The PDK used here is IHP SG13G2 with a modified .lib file: the timing, capacitance and power values were changed, while the .lef, .gds and wire RC files are unchanged. All results below are for the modified .lib, and differ from what the original PDK gives.

### config.mk
export PLATFORM = ihp-sg13g2
export DESIGN_NAME = perfc_multi
export DESIGN_NICKNAME = d
export VERILOG_FILES = /design/src/rtl/perfc_multi_pkg.sv /design/src/rtl/reg_pkg.sv /design/src/rtl/perfc_channel.sv /design/src/rtl/perfc_multi.sv
export SDC_FILE = /design/constraint.sdc
export NUM_CORES = 1
export LEC_CHECK = 0
export BUFFER_PORTS_ARGS = -buffer_cell sg13g2_buf_2
export CAP_MARGIN = 20
export CORE_MARGIN = 35
export CORE_UTILIZATION = 35
export DETAILED_ROUTE_END_ITERATION = 6
export HOLD_SLACK_MARGIN = 0.03
export LIB_FILES = /design/modified/sg13g2_stdcell_typ_1p20V_25C.lib
export PLACE_DENSITY = 0.51
export SYNTH_ARGS = -nofsm -noshare
export SYNTH_HDL_FRONTEND = slang
export SYNTH_HIERARCHICAL = 1
export SYNTH_SLANG_ARGS = --single-unit
### constraint.sdc
create_clock -name clk_i -period 2.5 [get_ports clk_i]
set_input_delay 0.125 -clock clk_i [delete_from_list [all_inputs] [get_ports clk_i]]
set_output_delay 0.125 -clock clk_i [all_outputs]
set_load 0.05 [all_outputs]
### src/rtl/perfc_multi_pkg.sv
// Shared definitions for the multi-channel performance counter:
// register offsets, CFG field layout and the channel config bundle.
package perfc_multi_pkg;

  localparam logic [31:0] OFF_CTRL        = 32'h00;
  localparam logic [31:0] OFF_INTR_STATE  = 32'h04;
  localparam logic [31:0] OFF_INTR_ENABLE = 32'h08;
  localparam logic [31:0] CNT_BASE        = 32'h20;
  localparam logic [31:0] CNT_STRIDE      = 32'h20;

  localparam logic [4:0] SUB_CFG     = 5'h00;
  localparam logic [4:0] SUB_CNT_LO  = 5'h04;
  localparam logic [4:0] SUB_CNT_HI  = 5'h08;
  localparam logic [4:0] SUB_SNAP_LO = 5'h0C;
  localparam logic [4:0] SUB_SNAP_HI = 5'h10;

  localparam int CTRL_GEN  = 0;
  localparam int CTRL_SNAP = 1;
  localparam int CTRL_CLR  = 2;

  localparam int CFG_EN       = 0;
  localparam int CFG_MODE     = 1;
  localparam int CFG_EVSEL_LO = 8;
  localparam int CFG_EVSEL_HI = 12;

  typedef struct packed {
    logic       en;
    logic       mode;
    logic [4:0] evsel;
  } cfg_t;

  function automatic logic [31:0] cfg_word(cfg_t c);
    logic [31:0] w;
    w = '0;
    w[CFG_EN] = c.en;
    w[CFG_MODE] = c.mode;
    w[CFG_EVSEL_HI:CFG_EVSEL_LO] = c.evsel;
    return w;
  endfunction

  function automatic cfg_t word_cfg(logic [31:0] w);
    cfg_t c;
    c.en = w[CFG_EN];
    c.mode = w[CFG_MODE];
    c.evsel = w[CFG_EVSEL_HI:CFG_EVSEL_LO];
    return c;
  endfunction

endpackage

### src/rtl/reg_pkg.sv
// Peripheral-subsystem register bus request/response types.
// One 32-bit word per access; ready is always asserted by slaves.
package reg_pkg;

  typedef struct packed {
    logic        valid;
    logic        write;
    logic [31:0] addr;
    logic [31:0] wdata;
    logic [3:0]  wstrb;
  } reg_req_t;

  typedef struct packed {
    logic        ready;
    logic [31:0] rdata;
    logic        error;
  } reg_rsp_t;

endpackage

### src/rtl/perfc_channel.sv
// One counter channel: event select, level/edge hit, counter,
// snapshot register and wrap pulse.
module perfc_channel
  import perfc_multi_pkg::*;
#(
  parameter int NUM_EVT   = 16,
  parameter int CNT_WIDTH = 48
) (
  input  logic                 clk_i,
  input  logic                 rst_ni,
  input  cfg_t                 i_cfg,
  input  logic                 i_gen,
  input  logic [NUM_EVT-1:0]   i_events,
  input  logic                 i_clr,
  input  logic                 i_snap,
  input  logic                 i_wr_lo,
  input  logic                 i_wr_hi,
  input  logic [31:0]          i_wdata,
  output logic [CNT_WIDTH-1:0] o_cnt,
  output logic [CNT_WIDTH-1:0] o_snap_val,
  output logic                 o_wrap
);

  localparam int HW = CNT_WIDTH - 32;
  localparam logic [CNT_WIDTH-1:0] ONE =
    {{(CNT_WIDTH-1){1'b0}}, 1'b1};

  logic [NUM_EVT-1:0]   r_prev;
  logic [CNT_WIDTH-1:0] r_cnt;
  logic [CNT_WIDTH-1:0] r_snap;

  logic [31:0] w_ev;
  logic [31:0] w_pv;
  logic        w_sel_ok;
  logic        w_lvl;
  logic        w_old;
  logic        w_hit;
  logic        w_inc;
  logic        w_wr;

  assign w_ev = 32'(i_events);
  assign w_pv = 32'(r_prev);
  assign w_sel_ok = 32'(i_cfg.evsel) < 32'(NUM_EVT);
  assign w_lvl = w_ev[i_cfg.evsel];
  assign w_old = w_pv[i_cfg.evsel];
  assign w_hit = w_sel_ok &
    (i_cfg.mode ? (w_lvl & ~w_old) : w_lvl);
  assign w_inc = i_gen & i_cfg.en & w_hit;
  assign w_wr = i_wr_lo | i_wr_hi;

  // A clear or software write swallows the increment, so no wrap either.
  assign o_wrap = w_inc & (&r_cnt) & ~i_clr & ~w_wr;

  always_ff @(posedge clk_i or negedge rst_ni) begin
    if (!rst_ni) begin
      r_prev <= '0;
      r_cnt  <= '0;
      r_snap <= '0;
    end else begin
      r_prev <= i_events;
      if (i_snap) r_snap <= r_cnt;
      if (i_clr) begin
        r_cnt <= '0;
      end else if (i_wr_lo) begin
        r_cnt[31:0] <= i_wdata;
      end else if (i_wr_hi) begin
        r_cnt[CNT_WIDTH-1:32] <= i_wdata[HW-1:0];
      end else if (w_inc) begin
        r_cnt <= r_cnt + ONE;
      end
    end
  end

  assign o_cnt = r_cnt;
  assign o_snap_val = r_snap;

endmodule

### src/rtl/perfc_multi.sv
// Multi-channel performance counter peripheral: register decode,
// global control, split-read shadows and level interrupt.
module perfc_multi
  import perfc_multi_pkg::*;
#(
  parameter int  NUM_CNT   = 4,
  parameter int  NUM_EVT   = 16,
  parameter int  CNT_WIDTH = 48,
  parameter type reg_req_t = reg_pkg::reg_req_t,
  parameter type reg_rsp_t = reg_pkg::reg_rsp_t
) (
  input  logic               clk_i,
  input  logic               rst_ni,
  input  reg_req_t           reg_req_i,
  output reg_rsp_t           reg_rsp_o,
  input  logic [NUM_EVT-1:0] events_i,
  output logic               intr_o
);

  localparam logic [31:0] CNT_END =
    CNT_BASE + CNT_STRIDE * 32'(NUM_CNT);

  logic               r_gen;
  logic [NUM_CNT-1:0] r_ist;
  logic [NUM_CNT-1:0] r_ien;
  logic [31:0]        r_hi_sh;
  logic [31:0]        r_snap_sh;
  cfg_t               r_cfg [NUM_CNT];

  logic [CNT_WIDTH-1:0] w_cnt  [NUM_CNT];
  logic [CNT_WIDTH-1:0] w_snapv[NUM_CNT];
  logic [NUM_CNT-1:0]   w_wrap;
  logic [NUM_CNT-1:0]   w_sel;
  logic [CNT_WIDTH-1:0] w_cnt_sel;
  logic [CNT_WIDTH-1:0] w_snap_sel;
  cfg_t                 w_cfg_sel;

  logic [31:0] w_addr;
  logic [31:0] w_wdata;
  logic [7:0]  w_rel;
  logic [2:0]  w_idx;
  logic [4:0]  w_sub;
  logic        w_in_cnt;
  logic        w_is_ctrl;
  logic        w_is_ist;
  logic        w_is_ien;
  logic        w_s_cfg;
  logic        w_s_lo;
  logic        w_s_hi;
  logic        w_s_slo;
  logic        w_s_shi;
  logic        w_map;
  logic        w_rd;
  logic        w_wr;
  logic        w_err;
  logic        w_ctrl_wr;
  logic        w_snap;
  logic        w_clr;
  logic [31:0] w_rdata;
  logic        w_unused;

  assign w_unused = ^reg_req_i.wstrb;

  assign w_addr  = reg_req_i.addr;
  assign w_wdata = reg_req_i.wdata;
  assign w_rel   = 8'(w_addr - CNT_BASE);
  assign w_idx   = w_rel[7:5];
  assign w_sub   = w_rel[4:0];

  assign w_in_cnt  = (w_addr >= CNT_BASE) && (w_addr < CNT_END);
  assign w_is_ctrl = w_addr == OFF_CTRL;
  assign w_is_ist  = w_addr == OFF_INTR_STATE;
  assign w_is_ien  = w_addr == OFF_INTR_ENABLE;
  assign w_s_cfg   = w_in_cnt && (w_sub == SUB_CFG);
  assign w_s_lo    = w_in_cnt && (w_sub == SUB_CNT_LO);
  assign w_s_hi    = w_in_cnt && (w_sub == SUB_CNT_HI);
  assign w_s_slo   = w_in_cnt && (w_sub == SUB_SNAP_LO);
  assign w_s_shi   = w_in_cnt && (w_sub == SUB_SNAP_HI);

  assign w_map = w_is_ctrl | w_is_ist | w_is_ien |
    w_s_cfg | w_s_lo | w_s_hi | w_s_slo | w_s_shi;

  assign w_rd  = reg_req_i.valid & ~reg_req_i.write & w_map;
  assign w_wr  = reg_req_i.valid &  reg_req_i.write & w_map;
  assign w_err = reg_req_i.valid & ~w_map;

  assign w_ctrl_wr = w_wr & w_is_ctrl;
  assign w_snap = w_ctrl_wr & w_wdata[CTRL_SNAP];
  assign w_clr  = w_ctrl_wr & w_wdata[CTRL_CLR];

  always_comb begin
    w_sel = '0;
    w_cnt_sel = '0;
    w_snap_sel = '0;
    w_cfg_sel = '0;
    for (int i = 0; i < NUM_CNT; i++) begin
      if (w_in_cnt && (w_idx == 3'(i))) begin
        w_sel[i] = 1'b1;
        w_cnt_sel = w_cnt[i];
        w_snap_sel = w_snapv[i];
        w_cfg_sel = r_cfg[i];
      end
    end
  end

  always_comb begin
    w_rdata = '0;
    unique case (1'b1)
      w_is_ctrl: w_rdata = {31'b0, r_gen};
      w_is_ist:  w_rdata = 32'(r_ist);
      w_is_ien:  w_rdata = 32'(r_ien);
      w_s_cfg:   w_rdata = cfg_word(w_cfg_sel);
      w_s_lo:    w_rdata = w_cnt_sel[31:0];
      w_s_hi:    w_rdata = r_hi_sh;
      w_s_slo:   w_rdata = w_snap_sel[31:0];
      w_s_shi:   w_rdata = r_snap_sh;
      default:   w_rdata = '0;
    endcase
  end

  always_comb begin
    reg_rsp_o = '0;
    reg_rsp_o.ready = 1'b1;
    reg_rsp_o.rdata = w_rd ? w_rdata : 32'h0;
    reg_rsp_o.error = w_err;
  end

  always_ff @(posedge clk_i or negedge rst_ni) begin
    if (!rst_ni) begin
      r_gen <= 1'b0;
      r_ist <= '0;
      r_ien <= '0;
      r_hi_sh <= '0;
      r_snap_sh <= '0;
      for (int i = 0; i < NUM_CNT; i++) r_cfg[i] <= '0;
    end else begin
      if (w_ctrl_wr) r_gen <= w_wdata[CTRL_GEN];
      // Wrap set is OR-ed in after the W1C mask so set wins.
      r_ist <= (r_ist & ~((w_wr & w_is_ist) ?
        w_wdata[NUM_CNT-1:0] : '0)) | w_wrap;
      if (w_wr & w_is_ien) r_ien <= w_wdata[NUM_CNT-1:0];
      if (w_rd & w_s_lo)
        r_hi_sh <= 32'(w_cnt_sel[CNT_WIDTH-1:32]);
      if (w_rd & w_s_slo)
        r_snap_sh <= 32'(w_snap_sel[CNT_WIDTH-1:32]);
      for (int i = 0; i < NUM_CNT; i++) begin
        if (w_wr & w_s_cfg & w_sel[i]) r_cfg[i] <= word_cfg(w_wdata);
      end
    end
  end

  for (genvar g = 0; g < NUM_CNT; g++) begin : g_ch
    perfc_channel #(
      .NUM_EVT  (NUM_EVT),
      .CNT_WIDTH(CNT_WIDTH)
    ) u_ch (
      .clk_i     (clk_i),
      .rst_ni    (rst_ni),
      .i_cfg     (r_cfg[g]),
      .i_gen     (r_gen),
      .i_events  (events_i),
      .i_clr     (w_clr),
      .i_snap    (w_snap),
      .i_wr_lo   (w_wr & w_s_lo & w_sel[g]),
      .i_wr_hi   (w_wr & w_s_hi & w_sel[g]),
      .i_wdata   (w_wdata),
      .o_cnt     (w_cnt[g]),
      .o_snap_val(w_snapv[g]),
      .o_wrap    (w_wrap[g])
    );
  end

  assign intr_o = |(r_ist & r_ien);

endmodule

### ihp-sg13g2_excerpts/config.mk
# Excerpt of ihp-sg13g2/config.mk
# The design's config.mk overrides what is set with ?=.
export DONT_USE_CELLS += \
sg13g2_lgcp_1 \
sg13g2_sighold \
sg13g2_slgcp_1 \
sg13g2_dfrbp_2
export MIN_ROUTING_LAYER    ?= Metal2
export MAX_ROUTING_LAYER    ?= Metal5
### ihp-sg13g2_excerpts/tech.lef
# Excerpt of ihp-sg13g2/lef/sg13g2_tech.lef
LAYER Metal2
  TYPE ROUTING ;
  DIRECTION VERTICAL ;
  PITCH 0.48 ;
  WIDTH 0.20 ;
END Metal2
LAYER Metal3
  TYPE ROUTING ;
  DIRECTION HORIZONTAL ;
  PITCH 0.42 ;
  WIDTH 0.20 ;
END Metal3
LAYER Metal4
  TYPE ROUTING ;
  DIRECTION VERTICAL ;
  PITCH 0.48 ;
  WIDTH 0.20 ;
END Metal4
LAYER Metal5
  TYPE ROUTING ;
  DIRECTION HORIZONTAL ;
  PITCH 0.42 ;
  WIDTH 0.20 ;
END Metal5
# Excerpt of ihp-sg13g2/lef/sg13g2_stdcell.lef
SITE CoreSite
  CLASS CORE ;
  SIZE 0.48 BY 3.78 ;
END CoreSite
### ihp-sg13g2_excerpts/setRC.tcl
# Excerpt of ihp-sg13g2/setRC.tcl
# kohm/um and pF/um, for estimates until the routed wires are extracted.
set_layer_rc -layer Metal2 -resistance 2.53519E-03 -capacitance 1.69121E-04
set_layer_rc -layer Metal3 -resistance 1.54329E-03 -capacitance 1.82832E-04
set_layer_rc -layer Metal4 -resistance 6.31424E-04 -capacitance 1.66454E-04
set_layer_rc -layer Metal5 -resistance 6.84051E-04 -capacitance 8.57431E-05
set_wire_rc -signal -resistance 2.07259E-03 -capacitance 1.73072E-04
set_wire_rc -clock -resistance 2.48603E-03 -capacitance 1.44812E-04
### ihp-sg13g2_excerpts/modified/cells.lib
/* modified .lib: these are not the original PDK's values */
/* Excerpt of the modified library that the flow read. It holds, for a selection of cell families,
   the type with the most instances after synthesis of run 1. Some cells of the worst setup path
   after synthesis of run 1 are included. Some of that path's arcs have their delay table, with only
   the index points near the path's slews and loads. Where several tables fit an arc's edges, the
   slowest sets its delay; tables that set no delay on this path are left out. The other tables are
   samples, cut to their first index points. Other cells, attributes and tables are omitted. */
/* /design/modified/sg13g2_stdcell_typ_1p20V_25C.lib (modified) */
library (sg13g2_stdcell_typ_1p20V_25C) {
  delay_model : table_lookup;
  capacitive_load_unit (1,pf);
  leakage_power_unit : "1pW";
  time_unit : "1ns";
  voltage_unit : "1V";
  nom_voltage : 1.2;
  power_lut_template (POWER_7x7ds1) {
    variable_1 : input_transition_time;
    variable_2 : total_output_net_capacitance;
  }
  lu_table_template (TIMING_DELAY_7x7ds1) {
    variable_1 : input_net_transition;
    variable_2 : total_output_net_capacitance;
  }
  power_lut_template (passive_POWER_7x1ds1) {
    variable_1 : input_transition_time;
  }
  cell (sg13g2_a21oi_1) {
    area : 9.072;
    cell_leakage_power : 138.517;
    pin (Y) {
      direction : "output";
      function : "!((A1*A2)+B1)";
      timing () {
        related_pin : "A1";
        timing_sense : negative_unate;
        timing_type : combinational;
        cell_rise (TIMING_DELAY_7x7ds1) {
          index_1 ("0.0186, 0.0966, 0.174");
          index_2 ("0.001, 0.0234");
          values ( \
            "0.0422192, 0.160833", \
            "0.065383, 0.190046", \
            "0.0780629, 0.214607" \
          );
        }
      }
      internal_power () {
        related_pin : "B1";
        rise_power (POWER_7x7ds1) {
          index_1 ("0.0186, 0.0966, 0.174");
          index_2 ("0.001, 0.0234");
          values ( \
            "0.00160949, 0.00193062", \
            "0.00156683, 0.00175201", \
            "0.00167735, 0.00169707" \
          );
        }
      }
    }
    pin (A1) {
      direction : "input";
      capacitance : 0.00310434;
    }
    pin (A2) {
      direction : "input";
      capacitance : 0.00314097;
    }
    pin (B1) {
      direction : "input";
      capacitance : 0.00296464;
    }
  }
  cell (sg13g2_and2_1) {
    area : 9.072;
    cell_leakage_power : 161.004;
    pin (X) {
      direction : "output";
      function : "(A*B)";
      timing () {
        related_pin : "A";
        timing_sense : positive_unate;
        timing_type : combinational;
        cell_rise (TIMING_DELAY_7x7ds1) {
          index_1 ("0.0186, 0.0966, 0.174");
          index_2 ("0.001, 0.0234");
          values ( \
            "0.0722643, 0.147239", \
            "0.107351, 0.183387", \
            "0.130376, 0.207313" \
          );
        }
      }
    }
    pin (A) {
      direction : "input";
      capacitance : 0.00223745;
    }
    pin (B) {
      direction : "input";
      capacitance : 0.00223179;
    }
  }
  cell (sg13g2_buf_1) {
    area : 7.2576;
    cell_leakage_power : 198.571;
    pin (X) {
      direction : "output";
      function : "A";
    }
    pin (A) {
      direction : "input";
      capacitance : 0.00185598;
    }
  }
  cell (sg13g2_buf_2) {
    area : 9.072;
    pin (X) {
      direction : "output";
      function : "A";
      timing () {
        related_pin : "A";
        timing_sense : positive_unate;
        timing_type : combinational;
        cell_fall (TIMING_DELAY_7x7ds1) {
          index_1 ("0.0186, 0.0966, 0.174");
          index_2 ("0.001, 0.0468");
          values ( \
            "0.0647106, 0.129922", \
            "0.103168, 0.169758", \
            "0.128453, 0.197061" \
          );
        }
      }
    }
    pin (A) {
      direction : "input";
      capacitance : 0.00214779;
    }
  }
  cell (sg13g2_dfrbpq_1) {
    area : 48.9888;
    cell_leakage_power : 627.935;
    pin (Q) {
      direction : "output";
      function : "IQ";
      timing () {
        related_pin : "CLK";
        timing_sense : non_unate;
        timing_type : rising_edge;
        cell_rise (TIMING_DELAY_7x7ds1) {
          index_1 ("0.0186, 0.0966");
          index_2 ("0.001, 0.0234");
          values ( \
            "0.140681, 0.1994", \
            "0.174495, 0.233732" \
          );
        }
      }
    }
    pin (CLK) {
      direction : "input";
      capacitance : 0.00326822;
      internal_power () {
        rise_power (passive_POWER_7x1ds1) {
          index_1 ("0.0186, 0.0966");
          values ( \
            "0.00883744, 0.0085284" \
          );
        }
      }
    }
    pin (D) {
      direction : "input";
      capacitance : 0.00167515;
    }
    pin (RESET_B) {
      direction : "input";
      capacitance : 0.00600226;
    }
    ff (IQ,IQN) {
      clear : "RESET_B'";
      clocked_on : "CLK";
      next_state : "D";
    }
  }
  cell (sg13g2_inv_1) {
    area : 5.4432;
    cell_leakage_power : 85.0543;
    pin (Y) {
      direction : "output";
      function : "!(A)";
      timing () {
        related_pin : "A";
        timing_sense : negative_unate;
        timing_type : combinational;
        cell_rise (TIMING_DELAY_7x7ds1) {
          index_1 ("0.0186, 0.0966");
          index_2 ("0.001, 0.0234");
          values ( \
            "0.0230325, 0.0950845", \
            "0.0446134, 0.142664" \
          );
        }
      }
    }
    pin (A) {
      direction : "input";
      capacitance : 0.00252336;
    }
  }
  cell (sg13g2_mux2_1) {
    area : 18.144;
    cell_leakage_power : 465.581;
    pin (X) {
      direction : "output";
      function : "(!S*A0)+(S*A1)";
      timing () {
        related_pin : "S";
        timing_sense : negative_unate;
        timing_type : combinational;
        when : "(A0 * !A1)";
        cell_fall (TIMING_DELAY_7x7ds1) {
          index_1 ("0.0966, 0.174, 0.3294, 0.6408");
          index_2 ("0.001, 0.0234, 0.039");
          values ( \
            "0.20639, 0.285596, 0.329095", \
            "0.231919, 0.310984, 0.354661", \
            "0.268538, 0.347716, 0.391273", \
            "0.3221, 0.401306, 0.444978" \
          );
        }
      }
      internal_power () {
        related_pin : "S";
        rise_power (POWER_7x7ds1) {
          index_1 ("0.0186, 0.0966");
          index_2 ("0.001, 0.0234");
          values ( \
            "0.008986, 0.0093628", \
            "0.00889558, 0.00925326" \
          );
        }
      }
    }
    pin (A0) {
      direction : "input";
      capacitance : 0.00289177;
    }
    pin (A1) {
      direction : "input";
      capacitance : 0.00299999;
    }
    pin (S) {
      direction : "input";
      capacitance : 0.00525232;
    }
  }
  cell (sg13g2_nand2_1) {
    area : 7.2576;
    cell_leakage_power : 147.055;
    pin (Y) {
      direction : "output";
      function : "!(A*B)";
      timing () {
        related_pin : "B";
        timing_sense : negative_unate;
        timing_type : combinational;
        cell_fall (TIMING_DELAY_7x7ds1) {
          index_1 ("0.0186, 0.0966, 0.174");
          index_2 ("0.001, 0.0234, 0.039");
          values ( \
            "0.0319054, 0.116639, 0.174592", \
            "0.0543219, 0.150205, 0.20887", \
            "0.0673138, 0.178687, 0.240242" \
          );
        }
      }
    }
    pin (A) {
      direction : "input";
      capacitance : 0.0023376;
    }
    pin (B) {
      direction : "input";
      capacitance : 0.00241228;
    }
  }
  cell (sg13g2_nor2_1) {
    area : 7.2576;
    cell_leakage_power : 138.482;
    pin (Y) {
      direction : "output";
      function : "!(A+B)";
      timing () {
        related_pin : "B";
        timing_sense : negative_unate;
        timing_type : combinational;
        cell_rise (TIMING_DELAY_7x7ds1) {
          index_1 ("0.0186, 0.0966, 0.174");
          index_2 ("0.001, 0.0234, 0.039");
          values ( \
            "0.0258739, 0.122555, 0.188323", \
            "0.0425724, 0.148327, 0.214168", \
            "0.0515922, 0.172608, 0.239388" \
          );
        }
      }
    }
    pin (A) {
      direction : "input";
      capacitance : 0.0026758;
    }
    pin (B) {
      direction : "input";
      capacitance : 0.00256877;
    }
  }
  cell (sg13g2_nor3_1) {
    area : 9.072;
    pin (Y) {
      direction : "output";
      function : "!(A+B+C)";
      timing () {
        related_pin : "B";
        timing_sense : negative_unate;
        timing_type : combinational;
        cell_rise (TIMING_DELAY_7x7ds1) {
          index_1 ("0.0186, 0.0966, 0.174");
          index_2 ("0.001, 0.0234");
          values ( \
            "0.05207, 0.19722", \
            "0.0704325, 0.218193", \
            "0.0820688, 0.237347" \
          );
        }
      }
    }
    pin (A) {
      direction : "input";
      capacitance : 0.00264966;
    }
    pin (B) {
      direction : "input";
      capacitance : 0.00265959;
    }
    pin (C) {
      direction : "input";
      capacitance : 0.00255091;
    }
  }
  cell (sg13g2_o21ai_1) {
    area : 9.072;
    cell_leakage_power : 279.874;
    pin (Y) {
      direction : "output";
      function : "!((A1+A2)*B1)";
      timing () {
        related_pin : "A1";
        timing_sense : negative_unate;
        timing_type : combinational;
        cell_rise (TIMING_DELAY_7x7ds1) {
          index_1 ("0.0186, 0.0966");
          index_2 ("0.001, 0.0234, 0.039");
          values ( \
            "0.0862255, 0.288479, 0.426969", \
            "0.122999, 0.330281, 0.469137" \
          );
        }
      }
    }
    pin (A1) {
      direction : "input";
      capacitance : 0.00397843;
    }
    pin (A2) {
      direction : "input";
      capacitance : 0.00394191;
    }
    pin (B1) {
      direction : "input";
      capacitance : 0.00378736;
    }
  }
  cell (sg13g2_or2_1) {
    area : 9.072;
    cell_leakage_power : 252.769;
    pin (X) {
      direction : "output";
      function : "(A+B)";
    }
    pin (A) {
      direction : "input";
      capacitance : 0.001975;
    }
    pin (B) {
      direction : "input";
      capacitance : 0.0018377;
    }
  }
  cell (sg13g2_or3_1) {
    area : 12.7008;
    pin (X) {
      direction : "output";
      function : "(A+B+C)";
      timing () {
        related_pin : "A";
        timing_sense : positive_unate;
        timing_type : combinational;
        cell_fall (TIMING_DELAY_7x7ds1) {
          index_1 ("0.0186, 0.0966");
          index_2 ("0.001, 0.0234");
          values ( \
            "0.15025, 0.234937", \
            "0.180769, 0.265631" \
          );
        }
      }
    }
    pin (A) {
      direction : "input";
      capacitance : 0.00207538;
    }
    pin (B) {
      direction : "input";
      capacitance : 0.0020221;
    }
    pin (C) {
      direction : "input";
      capacitance : 0.00192246;
    }
  }
  cell (sg13g2_tiehi) {
    area : 7.2576;
    cell_leakage_power : 69.6793;
    pin (L_HI) {
      direction : "output";
      function : "1";
    }
  }
  cell (sg13g2_xor2_1) {
    area : 14.5152;
    cell_leakage_power : 238.414;
    pin (X) {
      direction : "output";
      function : "(A^B)";
      timing () {
        related_pin : "A";
        timing_sense : non_unate;
        timing_type : combinational;
        cell_rise (TIMING_DELAY_7x7ds1) {
          index_1 ("0.0186, 0.0966");
          index_2 ("0.001, 0.0234");
          values ( \
            "0.0505045, 0.163974", \
            "0.0751121, 0.19244" \
          );
        }
      }
    }
    pin (A) {
      direction : "input";
      capacitance : 0.00465367;
    }
    pin (B) {
      direction : "input";
      capacitance : 0.00415984;
    }
  }
}
# results with the modified .lib
Use of the excerpt's cells after synthesis of run 1
{ "synth_cells_by_type": {"columns": ["cell_type", "n", "area_um2"], "rows": [
  ["dfrbpq_1", 517, 25327.2],
  ["mux2_1", 262, 4753.7],
  ["a21oi_1", 259, 2349.6],
  ["o21ai_1", 247, 2240.8],
  ["buf_1", 224, 1625.7],
  ["nand2_1", 175, 1270.1],
  ["and2_1", 164, 1487.8],
  ["xor2_1", 100, 1451.5],
  ["nor2_1", 94, 682.2],
  ["nor3_1", 82, 743.9],
  ["inv_1", 77, 419.1],
  ["buf_2", 45, 408.2],
  ["or2_1", 25, 226.8],
  ["or3_1", 9, 114.3],
  ["tiehi", 1, 7.3],
  ["other types (22)", 866, 10924.7],
  ["all cells", 3147, 54033.0]
]} }

Worst setup path after synthesis of run 1, arc by arc
No wires, ideal clock.
{ "synth_path_start": {"path_kind": "input port to flip-flop", "port_arrival_ns": 0.1250} }
{ "synth_path_arcs": {"columns": ["cell_type", "arc", "edge_in_out", "input_transition_ns", "fanout", "load_cap_pF", "cell_delay_ns", "t_out_ns"], "rows": [
  ["nor4_1", "A->Y", "fall->rise", 0.0000, 1, 0.0025, 0.0933, 0.2183],
  ["nand2_1", "B->Y", "rise->fall", 0.0766, 1, 0.0021, 0.0532, 0.2715],
  ["buf_2", "A->X", "fall->fall", 0.0326, 9, 0.0252, 0.1062, 0.3777],
  ["or3_1", "A->X", "fall->fall", 0.0541, 1, 0.0021, 0.1684, 0.5460],
  ["buf_2", "A->X", "fall->fall", 0.0360, 8, 0.0214, 0.1024, 0.6485],
  ["nor3_1", "B->Y", "fall->rise", 0.0484, 7, 0.0182, 0.1714, 0.8199],
  ["nand3_1", "B->Y", "rise->fall", 0.1916, 3, 0.0102, 0.1506, 0.9705],
  ["nor2_1", "B->Y", "fall->rise", 0.1138, 4, 0.0075, 0.0764, 1.0469],
  ["buf_1", "A->X", "rise->rise", 0.0693, 3, 0.0056, 0.0901, 1.1370],
  ["buf_1", "A->X", "rise->rise", 0.0371, 10, 0.0462, 0.1981, 1.3351],
  ["buf_1", "A->X", "rise->rise", 0.2073, 10, 0.0530, 0.2758, 1.6109],
  ["mux2_1", "S->X", "rise->fall", 0.2372, 1, 0.0017, 0.2492, 1.8601]
]} }
{ "synth_capture": {"arrival_time_ns": 1.8601, "required_time_ns": 2.3877, "path_slack_ns": 0.5276} }

# results with the modified .lib
==> impl_metrics.env, run 1 <==
export IMPL_netlist_instances=3147
export IMPL_cap_violations=0
export IMPL_power_leakage_nw=7600
export IMPL_crit_buf_inv=5
export IMPL_cp_slowest_cell="a221oi_1"
export IMPL_ys_types=37
export IMPL_p_switching_mw=3.13
export IMPL_numCtsBuffers=82
export IMPL_ys_flop_type="dfrbpq_1"
export IMPL_fin_nets=3675
export IMPL_cts_resized_gates=0
export IMPL_syn_area_um2=54000
export IMPL_worst_slew_pin_slew_ns=0.732
export IMPL_drt_iter0_drc=2267
export IMPL_drv_fanout=1
export IMPL_p_int_mw=16.3
export IMPL_ys_ff_latch=517
export IMPL_crit_path_end_kind="register"
export IMPL_synth_top_area_cell="dfrbpq_1"
export IMPL_grt_max_degree=17
export IMPL_rows=103
export IMPL_yosysWarnings=7
export IMPL_r2r_setup_slack_ns=0.13
export IMPL_cts_tree="done"
export IMPL_synth_top_cell_area_share_pct=46.9
export IMPL_syn_avg_cell_area_um2=17.2
export IMPL_vias_per_cell=7.57
export IMPL_taps=0
export IMPL_avgRoutedWirePerCell_um=44.1
export IMPL_area_growth_pct=12.5
export IMPL_yosys_top_cells_area="dfrbpq_1 (47%), mux2_1 (8.8%), a21oi_1 (4.3%)"
export IMPL_regArea_um2=25300
export IMPL_hold_viol_final=0
export IMPL_maxSlewViolCount=0
export IMPL_grt_setup_unrepaired="no"
export IMPL_crit_path_start_kind="input port"
export IMPL_violations="fanout limit"
export IMPL_drt_first_pass_iters=5
export IMPL_gr_total_overflow=0
export IMPL_hold_path_class="input port to register"
export IMPL_ys_seq_area_share_pct=46.9
export IMPL_cp_arrival_ns=2.60
export IMPL_clk_pin_slew_ns=0.03
export IMPL_skew_ns=0.00898
export IMPL_cp_top_family="buffers and inverters"
export IMPL_power_frac_clock_pct=51.6
export IMPL_grt_pass1_vias=26400
export IMPL_whs_path_depth=2
export IMPL_fin_crit_sh_pct=95.2
export IMPL_path_class="input port to register"
export IMPL_vias=27300
export IMPL_core_um2=153000
export IMPL_clock_sinks=517
export IMPL_ir_drop_mv=7.77
export IMPL_worstRegToRegCells=10
export IMPL_run_status="finished with violations"
export IMPL_r2r_start="r_cfg[23]"
export IMPL_fp_dieW_um=463
export IMPL_relSlewSlack_pct=70.8
export IMPL_powerDensity_nw_per_um2=320
export IMPL_fillers=9356
export IMPL_slowest_delay_ns=0.61
export IMPL_reg2reg_to="g_ch[0].u_ch/o_cnt[9]"
export IMPL_place_gp_congestion=0.514
export IMPL_synthesis_nets=3235
export IMPL_port_buffers=117
export IMPL_antenna_found_initial=0
export IMPL_initial_core_util_pct=35.4
export IMPL_p_total_mw=19.5
export IMPL_swShare_pct=16.1
export IMPL_crit_end="g_ch[0].u_ch/o_cnt[9]"
export IMPL_synth_common_cells="dfrbpq_1 (517), mux2_1 (262), a21oi_1 (259)"
export IMPL_drt_wl_total_um=159000
export IMPL_multi_input_area_um2=25100
export IMPL_critPathLaunch="events_i[11]"
export IMPL_route_detailed_drc=0
export IMPL_dp_slack_ns=-0.0475
export IMPL_drive_above_1_share_pct=8.69
export IMPL_setup_viol=0
export IMPL_combPwrFrac_pct=2.8
export IMPL_cts_max_level=4
export IMPL_crit_fanout=8
export IMPL_worstPathRequired_ns=2.72
export IMPL_ant_nets=0
export IMPL_cp_num_cells=12
export IMPL_die_area_um2=214000
export IMPL_track_usage_pct=9.29
export IMPL_fmax_ghz=0.420
export IMPL_period_needed_ns=2.38
export IMPL_num_io_pins=123
export IMPL_clockRootBuffer="buf_16"
export IMPL_worstSkewPairLatency_ns=0.35
export IMPL_seqPwrFrac_pct=45.7
export IMPL_die_height_um=463
export IMPL_crit_chain="dlygate4sd3_1 > buf_2 > buf_1 > nor2b_1 > mux4_1 > o21ai_1 > a221oi_1 > buf_2 > buf_1 > nand4_1 > xor2_1 > a21oi_1"
export IMPL_setup_ws_ns=0.120
export IMPL_clockBufferDepth=3
export IMPL_yosysMostFrequentCell="dfrbpq_1"
export IMPL_grt_pass1_wl_um=224000
export IMPL_hpwlAfterDp_um=126000
flip-flops by register name, indices dropped and copies added, names as in the netlist:
signal                cells
r_cfg                    28
g_ch.u_ch/o_cnt         192
r_ien                     4
r_gen                     1
g_ch.u_ch/o_snap_val    192
r_hi_sh                  16
g_ch.u_ch/r_prev         64
r_ist                     4
r_snap_sh                16
worst min path at each step:
stage | from | endpoint
final | reg_req_i[15] | r_cfg[24]
after global routing | reg_req_i[33] | g_ch[1].u_ch/o_cnt[29]
after CTS | reg_req_i[31] | g_ch[2].u_ch/o_cnt[27]
after detailed placement | events_i[10] | g_ch[1].u_ch/r_prev[10]
after global placement | events_i[10] | g_ch[1].u_ch/r_prev[10]
after floorplan | events_i[0] | g_ch[0].u_ch/r_prev[0]
cell usage in the layout (no fill, tap or decap), types with 4 or more instances in the layout:
cell / Yosys / final
and4_2: 4 / 4
nor4_2: 10 / 10
nor4_1: 28 / 28
a22oi_1: 188 / 188
nor2_1: 94 / 94
a21oi_1: 259 / 259
a221oi_1: 57 / 57
or4_1: 18 / 18
and3_1: 36 / 36
dlygate4sd3_1: 0 / 32
inv_1: 77 / 77
mux4_1: 20 / 20
o21ai_1: 247 / 247
or3_1: 9 / 9
nand2_1: 175 / 175
nor3_1: 82 / 82
xnor2_1: 16 / 16
xor2_1: 100 / 100
and4_1: 37 / 37
a21o_1: 50 / 50
dfrbpq_1: 517 / 517
mux2_1: 262 / 262
or2_1: 25 / 25
buf_16: 3 / 97
nand3_1: 142 / 142
buf_1: 224 / 450
and2_1: 164 / 164
nand2b_1: 26 / 26
nor2b_1: 62 / 62
buf_2: 45 / 196
nand3b_1: 9 / 9
nand4_1: 105 / 105
metrics by stage:
stage	setup TNS [ns]	hold WS (ns)	instance area, um^2	utilization (%)	instances
final	0	0.120	60800	39.8	3602
after global routing	0	0.0444	60800	39.8	3601
after CTS	0	0.0312	60700	39.7	3594
after detailed placement	-0.210	0.252	55800	36.5	3461
after global placement	-0.0492	0.247	55800	36.5	3461
after floorplan	0	0.154	54000	-	3147
layer usage:
layer   share of wire (%)  global-route usage (%)  wire length, um  up-vias
Metal4                5.8                   0.322             9140       37
Metal5               0.46                   0.105              732        -
Metal3                 46                    15.6            73600     1281
Metal1                  -                       -                -    12700
Metal2                 47                    21.7            75300    13200
power by group through the flow:
stage          Clock [mW]  Sequential (mW)  Combinational (mW)
6_report             10.0             8.90               0.541
5_1_grt              10.4             8.89               0.582
4_1_cts              10.1             8.90               0.540
3_5_place_dp            0             8.97               0.499
3_3_place_gp            0             8.97               0.494
2_1_floorplan           0             8.98               0.124
cells by family (layout without fill, tap and decap cells):
logic type / Yosys count / in the layout / share of synthesized area, %
AOI/OAI and AO/OA: 801 / 801 / 15.0
other: 1 / 2 / 0.0134
and+or+nand+nor: 1031 / 1031 / 18.1
DFF: 517 / 517 / 46.9
muxes: 282 / 282 / 10.2
buffers and inverters: 399 / 853 / 6.71
xor gates and xnor gates: 116 / 116 / 3.12
cell type report:
cell class              count  area share (%)
tie cells                   1          0.0119
clock buffers              97            7.23
multi-input cells        2230            41.2
clock inverters             1          0.0179
diodes                      1         0.00895
inverters                  77           0.689
repair buffers            678            9.15
flip-flops and latches    517            41.6
what timing repair did:
item / CTS / global route
endpoints found under the hold margin: 117 / 3
hold buffers: 31 / 1
setup buffers: 4 / 6
setup endpoints to repair: 12 / 18
pin swaps: 2 / 4
(Power assumes the default switching activity.)
==> run 2: changes to the inputs <==
--- a/config.mk
+++ b/config.mk
@@ -7,6 +7,7 @@
 export LEC_CHECK = 0
 export BUFFER_PORTS_ARGS = -buffer_cell sg13g2_buf_2
 export CAP_MARGIN = 20
+export CORE_ASPECT_RATIO = 1.75
 export CORE_MARGIN = 35
 export CORE_UTILIZATION = 35
 export DETAILED_ROUTE_END_ITERATION = 6
# results with the modified .lib
==> impl_metrics.env, run 2 (synthesized netlist as in run 1, its figures left out) <==
export IMPL_crit_path_end_kind="output port"
export IMPL_p_switching_mw=3.15
export IMPL_fp_dieW_um=367
export IMPL_drt_iter0_drc=2864
export IMPL_clk_pin_slew_ns=0.03
export IMPL_powerDensity_nw_per_um2=321
export IMPL_area_growth_pct=12.4
export IMPL_grt_setup_unrepaired="no"
export IMPL_initial_core_util_pct=35.4
export IMPL_cp_top_family="buffers and inverters"
export IMPL_whs_ns=0.105
export IMPL_worstSkewPairLatency_ns=0.36
export IMPL_setup_viol=0
export IMPL_worstPathRequired_ns=2.38
export IMPL_worstHoldEndpoint="g_ch[2].u_ch/o_cnt[4]"
export IMPL_cap_violations=0
export IMPL_vias=28400
export IMPL_fmax_ghz=0.431
export IMPL_finish_utilization_pct=39.8
export IMPL_gr_max_usage_layer="Metal2"
export IMPL_grtUsagemetal2_pct=26.8
export IMPL_crit_fanout=7
export IMPL_setup_ws_ns=0.177
export IMPL_final_cell_area_um2=60700
export IMPL_place_gp_congestion=0.553
export IMPL_grt_max_degree=17
export IMPL_cp_common_cell="buf_1"
export IMPL_ant_nets=0
export IMPL_cp_slowest_cell="buf_1"
export IMPL_taps=0
export IMPL_skew_ns=0.0327
export IMPL_setup_tns_ns=0
export IMPL_drt_first_pass_iters=5
export IMPL_die_height_um=590
export IMPL_cts_max_level=4
export IMPL_seqPwrFrac_pct=45.6
export IMPL_fin_crit_sh_pct=92.9
export IMPL_p_total_mw=19.5
export IMPL_diodes=0
export IMPL_fillers=9431
export IMPL_placed_cell_area_um2=55700
export IMPL_dp_slack_ns=-0.000590
export IMPL_port_buffers=117
export IMPL_hold_viol_final=0
export IMPL_power_leakage_nw=7550
export IMPL_final_common_cell="dfrbpq_1"
export IMPL_p_int_mw=16.3
export IMPL_vias_per_cell=7.92
export IMPL_whs_path_depth=3
export IMPL_grt_pass1_wl_um=234000
export IMPL_metal4_usage_pct=1.78
export IMPL_num_io_pins=123
export IMPL_combPwrFrac_pct=2.8
export IMPL_place_inst=3444
export IMPL_avgRoutedWirePerCell_um=47.3
export IMPL_clockBufferDepth=3
export IMPL_clockRootBuffer="buf_16"
export IMPL_worstRegToRegCells=11
export IMPL_antenna_found_initial=3
export IMPL_path_class="input port to output port"
export IMPL_r2r_setup_slack_ns=0.28
export IMPL_die_area_um2=216000
export IMPL_fin_nets=3658
export IMPL_ir_drop_mv=7.26
export IMPL_power_frac_clock_pct=51.6
export IMPL_gr_total_overflow=0
export IMPL_metal3_usage_pct=12.7
export IMPL_route_detailed_drc=0
export IMPL_clock_sinks=517
export IMPL_crit_chain="buf_2 > buf_1 > buf_1 > buf_1 > mux2_1 > nand2_1 > o21ai_1 > and4_1 > a221oi_1 > a21oi_1 > buf_2"
export IMPL_numCtsBuffers=82
export IMPL_r2r_start="r_cfg[16]"
export IMPL_cp_arrival_ns=2.20
export IMPL_crit_buf_inv=5
export IMPL_track_usage_pct=9.95
export IMPL_grt_pass1_vias=26500
export IMPL_drive_above_1_share_pct=8.65
export IMPL_swShare_pct=16.1
export IMPL_min_from="reg_req_i[8]"
export IMPL_slowest_delay_ns=0.29
export IMPL_drv_fanout=1
export IMPL_drt_wl_total_um=169000
export IMPL_relSlewSlack_pct=74.8
export IMPL_final_cell_mix="dfrbpq_1 (517), buf_1 (433), mux2_1 (262)"
export IMPL_rows=136
export IMPL_run_status="finished with violations"
export IMPL_final_cells=3584
export IMPL_hpwlAfterDp_um=136000
export IMPL_cts_tree="done"
export IMPL_maxSlewViolCount=0
export IMPL_crit_path_start_kind="input port"
export IMPL_worst_slew_pin_slew_ns=0.632
export IMPL_period_needed_ns=2.32
export IMPL_violations="fanout limit"
export IMPL_hold_path_class="input port to register"
export IMPL_reg2reg_to="g_ch[1].u_ch/o_cnt[31]"
export IMPL_core_um2=152000
run 2: how the worst max path moves through the flow:
stage,cells after the start,to,from,slack [ns]
floorplan,12,g_ch[0].u_ch/o_snap_val[32],reg_req_i[57],0.53
global placement,11,g_ch[2].u_ch/o_snap_val[8],reg_req_i[57],0.09
detailed placement,11,g_ch[1].u_ch/o_snap_val[9],reg_req_i[57],-0.0006
global route,13,reg_rsp_o[29],reg_req_i[42],0.005
CTS,12,reg_rsp_o[26],reg_req_i[41],0.15
finish,11,reg_rsp_o[10],reg_req_i[42],0.18
run 2: worst min-delay path, stage by stage:
cell    delay, ns
buf_2        0.18
nor2_1       0.07
nor3_1       0.03
run 2: repair_timing:
item | CTS | global route
setup endpoints to repair | 0 | 7
setup buffers | 0 | 5
gates resized for setup | 0 | 2
hold buffers | 35 | 2
hold endpoints to repair | 120 | 3
run 2: metal layers:
metal   vias up  wire length (um)  share of wire, %
Metal4       41             17700                10
Metal2    13900             90000                53
Metal3     1716             61500                36
Metal5        -               189              0.11
Metal1    12700                 -                 -
run 2: layout make-up:
class | instances | area [um^2] | area share, %
clock buffers | 97 | 4400 | 7.24
clock inverters | 1 | 10.9 | 0.0179
inverters | 77 | 419 | 0.690
multi-input cells | 2230 | 25100 | 41.3
flip-flops and latches | 517 | 25300 | 41.7
tie cells | 1 | 7.26 | 0.0119
repair buffers | 661 | 5480 | 9.02
run 2: power groups by stage:
stage               combinational (mW)  clock [mW]  sequential (mW)
floorplan                        0.124           0             8.98
global placement                 0.491           0             8.97
detailed placement               0.497           0             8.97
CTS                              0.542        10.1             8.90
global route                     0.586        10.4             8.89
finish                           0.546        10.1             8.90
